## src/rtl/udp_port_demux.sv

```systemverilog
// UDP header/payload demultiplexer: routes each frame to the lowest-indexed
// enabled channel whose port_table entry matches the destination port.
module udp_port_demux #(
  parameter int N_PORTS    = 4,
  parameter int DATA_WIDTH = 8,
  localparam int KEEP_WIDTH = DATA_WIDTH / 8,
  localparam int SEL_W      = (N_PORTS > 1) ? $clog2(N_PORTS) : 1
) (
  input  logic                      clk,
  input  logic                      reset_n,

  input  logic [16*N_PORTS-1:0]     port_table,
  input  logic [N_PORTS-1:0]        port_enable,

  input  logic                      s_hdr_valid,
  output logic                      s_hdr_ready,
  input  logic [31:0]               s_ip_source_ip,
  input  logic [15:0]               s_source_port,
  input  logic [15:0]               s_dest_port,
  input  logic [15:0]               s_length,
  input  logic [DATA_WIDTH-1:0]     s_tdata,
  input  logic [KEEP_WIDTH-1:0]     s_tkeep,
  input  logic                      s_tvalid,
  output logic                      s_tready,
  input  logic                      s_tlast,
  input  logic                      s_tuser,

  output logic [N_PORTS-1:0]        m_hdr_valid,
  input  logic [N_PORTS-1:0]        m_hdr_ready,
  output logic [31:0]               m_ip_source_ip,
  output logic [15:0]               m_source_port,
  output logic [15:0]               m_dest_port,
  output logic [15:0]               m_length,
  output logic [DATA_WIDTH-1:0]     m_tdata,
  output logic [KEEP_WIDTH-1:0]     m_tkeep,
  output logic [N_PORTS-1:0]        m_tvalid,
  input  logic [N_PORTS-1:0]        m_tready,
  output logic                      m_tlast,
  output logic                      m_tuser,

  output logic                      busy,
  output logic [31:0]               drop_count
);

  typedef enum logic [1:0] {
    IDLE = 2'd0,
    HDR  = 2'd1,
    FWD  = 2'd2,
    DROP = 2'd3
  } state_t;

  state_t            state_reg, state_next;
  logic [SEL_W-1:0]  sel_reg, sel_next;
  logic [31:0]       ip_reg, ip_next;
  logic [15:0]       sport_reg, sport_next;
  logic [15:0]       dport_reg, dport_next;
  logic [15:0]       len_reg, len_next;
  logic [31:0]       drop_count_reg, drop_count_next;

  logic [N_PORTS-1:0] hit;
  logic [N_PORTS-1:0] sel_dec;
  logic               match_found;
  logic [SEL_W-1:0]   match_idx;
  logic               hdr_fire;
  logic               sel_hdr_ready;
  logic               sel_tready;

  // Per-channel comparators against the live table; only consulted at the header handshake.
  for (genvar gi = 0; gi < N_PORTS; gi++) begin : g_chan
    assign hit[gi]     = port_enable[gi] && (port_table[16*gi +: 16] == s_dest_port);
    assign sel_dec[gi] = (sel_reg == SEL_W'(gi));
  end

  // Lowest index wins: scan downward so the last assignment is the smallest hit.
  always_comb begin
    match_found = 1'b0;
    match_idx   = '0;
    for (int i = N_PORTS - 1; i >= 0; i--) begin
      if (hit[i]) begin
        match_found = 1'b1;
        match_idx   = SEL_W'(i);
      end
    end
  end

  assign hdr_fire      = s_hdr_valid && (state_reg == IDLE);
  assign sel_hdr_ready = |(m_hdr_ready & sel_dec);
  assign sel_tready    = |(m_tready & sel_dec);

  always_comb begin
    state_next  = state_reg;
    s_hdr_ready = 1'b0;
    s_tready    = 1'b0;
    m_hdr_valid = '0;
    m_tvalid    = '0;
    case (state_reg)
      IDLE: begin
        s_hdr_ready = 1'b1;
        if (s_hdr_valid) begin
          state_next = match_found ? HDR : DROP;
        end
      end
      HDR: begin
        m_hdr_valid = sel_dec;
        if (sel_hdr_ready) begin
          state_next = FWD;
        end
      end
      FWD: begin
        s_tready = sel_tready;
        m_tvalid = sel_dec & {N_PORTS{s_tvalid}};
        if (s_tvalid && sel_tready && s_tlast) begin
          state_next = IDLE;
        end
      end
      DROP: begin
        s_tready = 1'b1;
        if (s_tvalid && s_tlast) begin
          state_next = IDLE;
        end
      end
      default: begin
        state_next = IDLE;
      end
    endcase
  end

  always_comb begin
    sel_next        = sel_reg;
    ip_next         = ip_reg;
    sport_next      = sport_reg;
    dport_next      = dport_reg;
    len_next        = len_reg;
    drop_count_next = drop_count_reg;
    if (hdr_fire) begin
      if (match_found) begin
        sel_next   = match_idx;
        ip_next    = s_ip_source_ip;
        sport_next = s_source_port;
        dport_next = s_dest_port;
        len_next   = s_length;
      end else if (drop_count_reg != 32'hFFFF_FFFF) begin
        drop_count_next = drop_count_reg + 32'd1;
      end
    end
  end

  always_ff @(posedge clk or negedge reset_n) begin
    if (!reset_n) begin
      state_reg      <= IDLE;
      sel_reg        <= '0;
      ip_reg         <= '0;
      sport_reg      <= '0;
      dport_reg      <= '0;
      len_reg        <= '0;
      drop_count_reg <= '0;
    end else begin
      state_reg      <= state_next;
      sel_reg        <= sel_next;
      ip_reg         <= ip_next;
      sport_reg      <= sport_next;
      dport_reg      <= dport_next;
      len_reg        <= len_next;
      drop_count_reg <= drop_count_next;
    end
  end

  assign m_ip_source_ip = ip_reg;
  assign m_source_port  = sport_reg;
  assign m_dest_port    = dport_reg;
  assign m_length       = len_reg;

  // Payload sideband is a shared bus; only the per-channel valid selects the consumer.
  assign m_tdata = s_tdata;
  assign m_tkeep = s_tkeep;
  assign m_tlast = s_tlast;
  assign m_tuser = s_tuser;

  assign busy       = (state_reg != IDLE);
  assign drop_count = drop_count_reg;

endmodule

```

## config.mk

```make
export PLATFORM = asap7
export DESIGN_NAME = udp_port_demux
export DESIGN_NICKNAME = d
export VERILOG_FILES = /design/src/rtl/udp_port_demux.sv
export SDC_FILE = /design/constraint.sdc
export NUM_CORES = 1
export LEC_CHECK = 0
export CORE_ASPECT_RATIO = 1.25
export CORE_UTILIZATION = 45
export CORNER = BC
export CTS_BUF_LIST = BUFx8_ASAP7_75t_R BUFx16f_ASAP7_75t_R
export CTS_CLUSTER_DIAMETER = 8
export DETAILED_ROUTE_END_ITERATION = 16
export DONT_BUFFER_PORTS = 1
export GPL_ROUTABILITY_DRIVEN = 0
export GPL_TIMING_DRIVEN = 0
export PLACE_DENSITY_LB_ADDON = 0.08
export SLEW_MARGIN = 20
export SYNTH_ARGS = -nofsm -noshare
export SYNTH_HDL_FRONTEND = slang
export SYNTH_SLANG_ARGS = --single-unit
```

## constraint.sdc

```tcl
# times in ps, capacitances in fF
create_clock -name clk -period 370 [get_ports clk]
set_clock_uncertainty 5 [all_clocks]
set_input_delay 55.5 -clock clk [delete_from_list [all_inputs] [get_ports clk]]
set_output_delay 55.5 -clock clk [all_outputs]
set_load 2 [all_outputs]
```

==> impl_results.md, run 1 <==
* Synth top area share at 40.7%
* Detail Route Antenna Nets at 0
* Post-DR vias/cell at a little over 7
* FF+latch count, synth at 116
* Comb power frac at 22.2%
* Pin count of the biggest net entering global routing at 117
* Int Power at 0.00111 W
* Critical Path RT at 408 ps
* CTS root buf: BUFx8
* Status: complete, but fails checks
* GR Util All Layers at 10.9%
* Via count at 7896
* Fillers at 1230
* Slew HR at 29.1%
* Final hold vios at 1
* CTS tree: built
* Sequential Power Share at between 30 and 40%
* Net Switching at 0.000460 W
* Die area at 307 sq um
* Syn Area/Cell at 0.139 sq um
* Max Buffers Root-to-Sink at 2
* Cts bufs inserted at 17
* Dominant cell type by area after synthesis: DFFASRHQNx1
* Power Density at between 10000 and 15000 mW/mm^2
* CP cell instances: OR4x2, OR5x1, OR5x1, OR3x2, AND2x4, BUFx12f, NAND3x2, OA22x2
* Synth top area cells: DFFASRHQNx1, OA21x2, NAND2x1, INVx1, XNOR2x2
* Area Overhead vs Synth at 19.0%
* Rows at 63
* Main synth FF type: DFFASRHQNx1
* Sequential share of the synthesized area at 40.7%
* Worst slew pin tran at 227 ps
* Cells after synthesis at 777
* 1st-iter DRT viols at 212
* Switching share of total power at about 30%
* Count of input and output buffers at 0
* RR Startpoint: drop_count[1]
* DP Wirelength at around 2200 microns
* Core box area at 235 sq um
* Fin crit share at 82.3%
* WL per Instance at approximately 2.5 microns
* Gr ovfl total at 0
* Synthesized area at 108 sq um
* MaxCap Viol Count at 0
* Synth warnings at 1
* Chip height at 19.3 microns
* Share of cells above drive strength 1 at 35.1%
* Flop2flop setup slack at 65 ps
* Nets at 1150
* Clock share of power at between 40% and 50%
* RSZ-0062 raised after global routing: false
* Critical path buffers and inverters at 1
* First-pass iteration count of the detailed router at 4
* Reg-to-Reg End: drop_count[24]
* Failing checks: negative hold slack
* Hold WC Path Type: input pin to asynchronous set/reset pin
* DRC at 0
* R2R cell count at 8
* CP Max Fanout at 10
* Hold slack at -0.0115 ps
* Vias in the first global route at about 7600
* Worst-path clk slew at 8 ps
* Setup tns final at 0 ps
* Clock Sinks at 116
* Routed wire length at 2790 microns
* Global-route wire length before repair at 4140 microns
* Initial Utilization at 46.0%
* Distinct cells, synth at between 40 and 50
* LEAKAGE at 82.7 nW
* H-tree levels at 4
* Worst-Skew Late Latency at 59 ps
* Max incr delay on CP at 49 ps
* Crit path arrival time at ~340 ps
* CP Capture Type: register
* Startpoint class of the critical path: register
* Tot Pwr at ~0.0016 W
* Die X at 15.9 microns
* Min cycle time layout at 305 ps
* CP most frequent cell: OR5x1
* CP Class: register to register
* Max-slew violations at 0
* Fmax at 3280 MHz
* Synth async-reset ratio at 100%
* Count of final setup violators at 0
* # diodes at 0
* Critical path's slowest cell: DFFASRHQNx1
* Max VDD drop at around 6.9 mV
* Ports at between 300 and 400
* Critical path's top delay family: simple AND/OR/NAND/NOR gates
[cell usage in the layout (no fill, tap or decap), types with 4 or more instances in the layout]
master       count
AND2x2          13
AND3x1          14
AND3x2           4
AND4x1           7
AND4x2          12
AND5x1           4
AO21x1           9
AO221x1          9
AO222x2          7
AO22x1          19
BUFx12f         10
BUFx16f         16
BUFx2           86
BUFx3           17
BUFx8            6
DFFASRHQNx1    116
INVx1          165
INVx3            4
NAND2x1         90
NOR2x1          18
OA21x2          85
OAI21x1          8
OAI22x1         14
OR2x2            4
OR3x1            9
OR4x1           19
OR5x1           13
TIEHIx1        116
XNOR2x1          5
XNOR2x2         34
XOR2x2          29
[cells by family after synthesis]
group                     count (synthesis)  share of synthesized area [%]
xor gates and xnor gates                 68                           10.2
and+or+nand+nor                         219                           19.7
other                                     1                         0.0405
AOI/OAI and AO/OA                       161                           17.4
DFF                                     116                           40.7
buffers and inverters                   212                           12.1
[Yosys cell counts (12+ instances only)]
cell type    instances
AO22x1              19
XOR2x2              29
INVx1              162
AND4x2              12
XNOR2x2             34
BUFx3               17
AND3x1              14
NOR2x1              18
BUFx2               19
OAI22x1             14
AND2x2              13
DFFASRHQNx1        116
OR5x1               13
OA21x2              85
OR4x1               19
NAND2x1             90
[through the flow]
step	cells	instance area, sq um	hold slack [ps]	worst slack (ps)	util [%]
3_5_place_dp	1018	117	37.0	58.0	49.7
2_1_floorplan	892	113	33.6	84.1	-
3_3_place_gp	1018	117	36.2	60.7	49.7
6_report	1118	129	-0.0115	65.5	54.7
5_1_grt	1118	129	0.0641	59.6	54.7
4_1_cts	1118	129	3.74	70.7	54.7
[per-layer routing]
metal	routed length, microns	up-vias	track usage (%)
M1	-	2819	-
M2	914	4216	21.9
M3	1290	682	21.4
M4	397	179	5.69
M5	196	0	4.96
M6	0	0	0
M7	0	-	0
[worst max path at each step]
stage | slack [ps] | from | end | cells after the start
after global routing | 60 | drop_count[1] | drop_count[24] | 8
after CTS | 71 | drop_count[1] | drop_count[24] | 8
after detailed placement | 58 | s_dest_port[9] | m_ip_source_ip[30] | 10
after global placement | 61 | s_dest_port[9] | m_ip_source_ip[11] | 10
after floorplan | 84 | s_dest_port[6] | sel_reg[0] | 10
final | 65 | drop_count[1] | drop_count[24] | 8
[power groups by stage]
| stage | clock network, W | logic (W) | registers [W] |
|---|---|---|---|
| floorplan | 0 | 0.000292 | 0.000513 |
| global placement | 0 | 0.000317 | 0.000519 |
| detailed placement | 0 | 0.000320 | 0.000520 |
| CTS | 0.000712 | 0.000348 | 0.000513 |
| global route | 0.000729 | 0.000362 | 0.000516 |
| finish | 0.000704 | 0.000348 | 0.000514 |
[layout make-up]
| type | count | area (sq um) | share of cell area, % |
|---|---|---|---|
| Buffer | 49 | 5.90 | 4.59 |
| Clock buffer | 21 | 6.01 | 4.67 |
| Clock inverter | 11 | 0.729 | 0.567 |
| Inverter | 163 | 7.14 | 5.56 |
| Multi-Input combinational cell | 448 | 51.0 | 39.7 |
| Sequential cell | 116 | 44.0 | 34.2 |
| Tap cell | 126 | 3.67 | 2.86 |
| Tie cell | 116 | 5.07 | 3.95 |
| Timing Repair Buffer | 68 | 5.06 | 3.93 |
[timing repair]
action,4_1_cts,5_1_grt
setup buffers,0,0
endpoints found under the hold margin,183,0
hold buffers,68,0
(Power assumes the default switching activity.)
==> inputs of run 2 (changes only) <==
clock period = 255 ps   (was 370 ps; I/O delays follow)
==> impl_results.md, run 2 (synthesis results as in run 1) <==
* Status: complete, but fails checks (unchanged)
* Failing checks: negative setup slack (was negative hold slack)
* Clock Sinks at 116 (unchanged)
* 1st-iter DRT viols at 211 (was 212)
* Fin crit share at 107% (was 82.3%)
* Share of cells above drive strength 1 at 53.2% (was 35.1%)
* Worst-Skew Late Latency at 58 ps (was 59 ps)
* Hold path cells at 3
* Worst slew pin tran at 218 ps (was 227 ps)
* Flop2flop setup slack at -17 ps (was 65 ps)
* CTS tree: built (unchanged)
* Count of final setup violators at 34 (was 0)
* Count of input and output buffers at 0 (unchanged)
* CP Max Fanout at 6 (was 10)
* LEAKAGE at 110 nW (was 82.7 nW)
* Core box area at 235 sq um (unchanged)
* Critical Path RT at 292 ps (was 408 ps)
* Final Non-Filler Cells at 1296 (was 1118)
* WL per Instance at 2.36 microns (was 2.50 microns)
* Most frequent cells in the layout: BUFx2, INVx1, DFFASRHQNx1, TIEHIx1, OA21x2 (was INVx1, DFFASRHQNx1, TIEHIx1, NAND2x1, BUFx2)
* First-pass iteration count of the detailed router at 4 (unchanged)
* # diodes at 0 (unchanged)
* CP Class: register to register (unchanged)
* Min cycle time layout at 272 ps (was 305 ps)
* Chip height at 19.3 microns (unchanged)
* Global-route wire length before repair at 4510 microns (was 4140 microns)
* Final hold vios at 0 (was 1)
* RSZ-0062 raised after global routing: true (was false)
* Pin count of the biggest net entering global routing at 117 (unchanged)
* Detail Route Antenna Nets at 0 (unchanged)
* Hold_sp: s_ip_source_ip[7]
* Max-slew violations at 0 (unchanged)
* Gr ovfl total at 0 (unchanged)
* DRC at 0 (unchanged)
* Via count at 8852 (was 7896)
* Crit path arrival time at 309 ps (was 342 ps)
* Power Density at 15800 mW/mm^2 (was 12200 mW/mm^2)
* Max VDD drop at 9.81 mV (was 6.94 mV)
* Fmax at 3680 MHz (was 3280 MHz)
* R2R cell count at 8 (unchanged)
* Hold WC Path Type: input pin to register (was input pin to asynchronous set/reset pin)
* Die area at 307 sq um (unchanged)
* Post-DR vias/cell at 6.83 (was 7.06)
* H-tree levels at 4 (unchanged)
* Hold endpoint: m_ip_source_ip[7]
* Nets at 1329 (was 1150)
* Routed wire length at 3060 microns (was 2790 microns)
* Slew HR at 31.9% (was 29.1%)
* Most common cell after layout, fill and taps aside: BUFx2 (was INVx1)
* Area Overhead vs Synth at 38.8% (was 19.0%)
* Placed Cells at 1018 (unchanged)
* GR Util All Layers at 11.8% (was 10.9%)
* Vias in the first global route at 8561 (was 7616)
* Worst-path clk slew at 9 ps (was 8 ps)
* Ports at 305 (unchanged)
* CTS root buf: BUFx8 (unchanged)
* Reg-to-Reg End: drop_count[2] (was drop_count[24])
* Die X at 15.9 microns (unchanged)
* RR Startpoint: drop_count[3] (was drop_count[1])
* Rows at 63 (unchanged)
* DP Wirelength at 2230 microns (was 2180 microns)
* Cts bufs inserted at 17 (unchanged)
* CP Capture Type: register (unchanged)
* Max Buffers Root-to-Sink at 2 (unchanged)
* Startpoint class of the critical path: register (unchanged)
* Setup tns final at -366 ps (was 0 ps)
* PnR worst setup slack at -17.0 ps (was 65.5 ps)
* MaxCap Viol Count at 0 (unchanged)
* Initial Utilization at 46.0% (unchanged)
## run 2: final cells by class
| cell class | count | area (sq um) |
|---|---|---|
| fillers | 1146 | 85.1 |
| multi-input cells | 449 | 56.5 |
| flip-flops and latches | 116 | 44.0 |
| repair buffers | 256 | 21.4 |
| inverters | 163 | 7.30 |
| clock buffers | 21 | 6.01 |
| plain buffers | 39 | 5.39 |
| tie cells | 116 | 5.07 |
| well taps | 126 | 3.67 |
| clock inverters | 10 | 0.671 |
## run 2: metal layers
layer	wire, microns	track usage [%]
M4	441	5.93
M5	196	5.15
M7	0	0
M6	0	0
M2	955	23.2
M3	1470	23.8
## run 2: repair_timing
item,4_1_cts,5_1_grt
pin swaps,15,26
setup buffers,14,31
hold buffers,196,20
setup endpoints to repair,33,86
hold endpoints to repair,198,19
gates cloned,2,7
## run 2: metrics by stage
step / hold WS, ps / total power (W) / worst slack [ps] / utilization (%) / cell area (sq um)
after CTS: 0.0290 / 0.00235 / -17.4 / 61.7 / 145
after floorplan: 16.3 / 0.00118 / -18.0 / - / 119
after global routing: -0.575 / 0.00243 / -23.9 / 63.8 / 150
after detailed placement: 24.3 / 0.00123 / -36.8 / 52.0 / 122
after global placement: 24.2 / 0.00122 / -34.2 / 52.0 / 122
final: 0.840 / 0.00237 / -17.0 / 63.8 / 150
## run 2: worst max-delay path: stages (launching register included)
cell and delay, ps:
DFFASRHQNx1 46, OR4x2 34, OR5x1 31, OR5x1 38, OR3x2 33, BUFx3 18
AND4x2 15, AND2x2 14, XNOR2x2 20
## run 2: how the worst max path moves through the flow
| stage | slack [ps] | start | end |
|---|---|---|---|
| 6_report | -17 | drop_count[3] | drop_count[2] |
| 5_1_grt | -24 | drop_count[3] | drop_count[2] |
| 4_1_cts | -17 | drop_count[3] | drop_count[2] |
| 3_5_place_dp | -37 | drop_count[1] | drop_count[24] |
| 3_3_place_gp | -34 | drop_count[1] | drop_count[24] |
| 2_1_floorplan | -18 | drop_count[1] | drop_count[24] |
## run 2: power breakdown
| part | leakage [nW] | switching, W | internal [W] |
|---|---|---|---|
| Sequential | 14.9 | 0.0000542 | 0.000682 |
| Clock | 6.40 | 0.000336 | 0.000682 |
| Combinational | 88.5 | 0.000304 | 0.000310 |
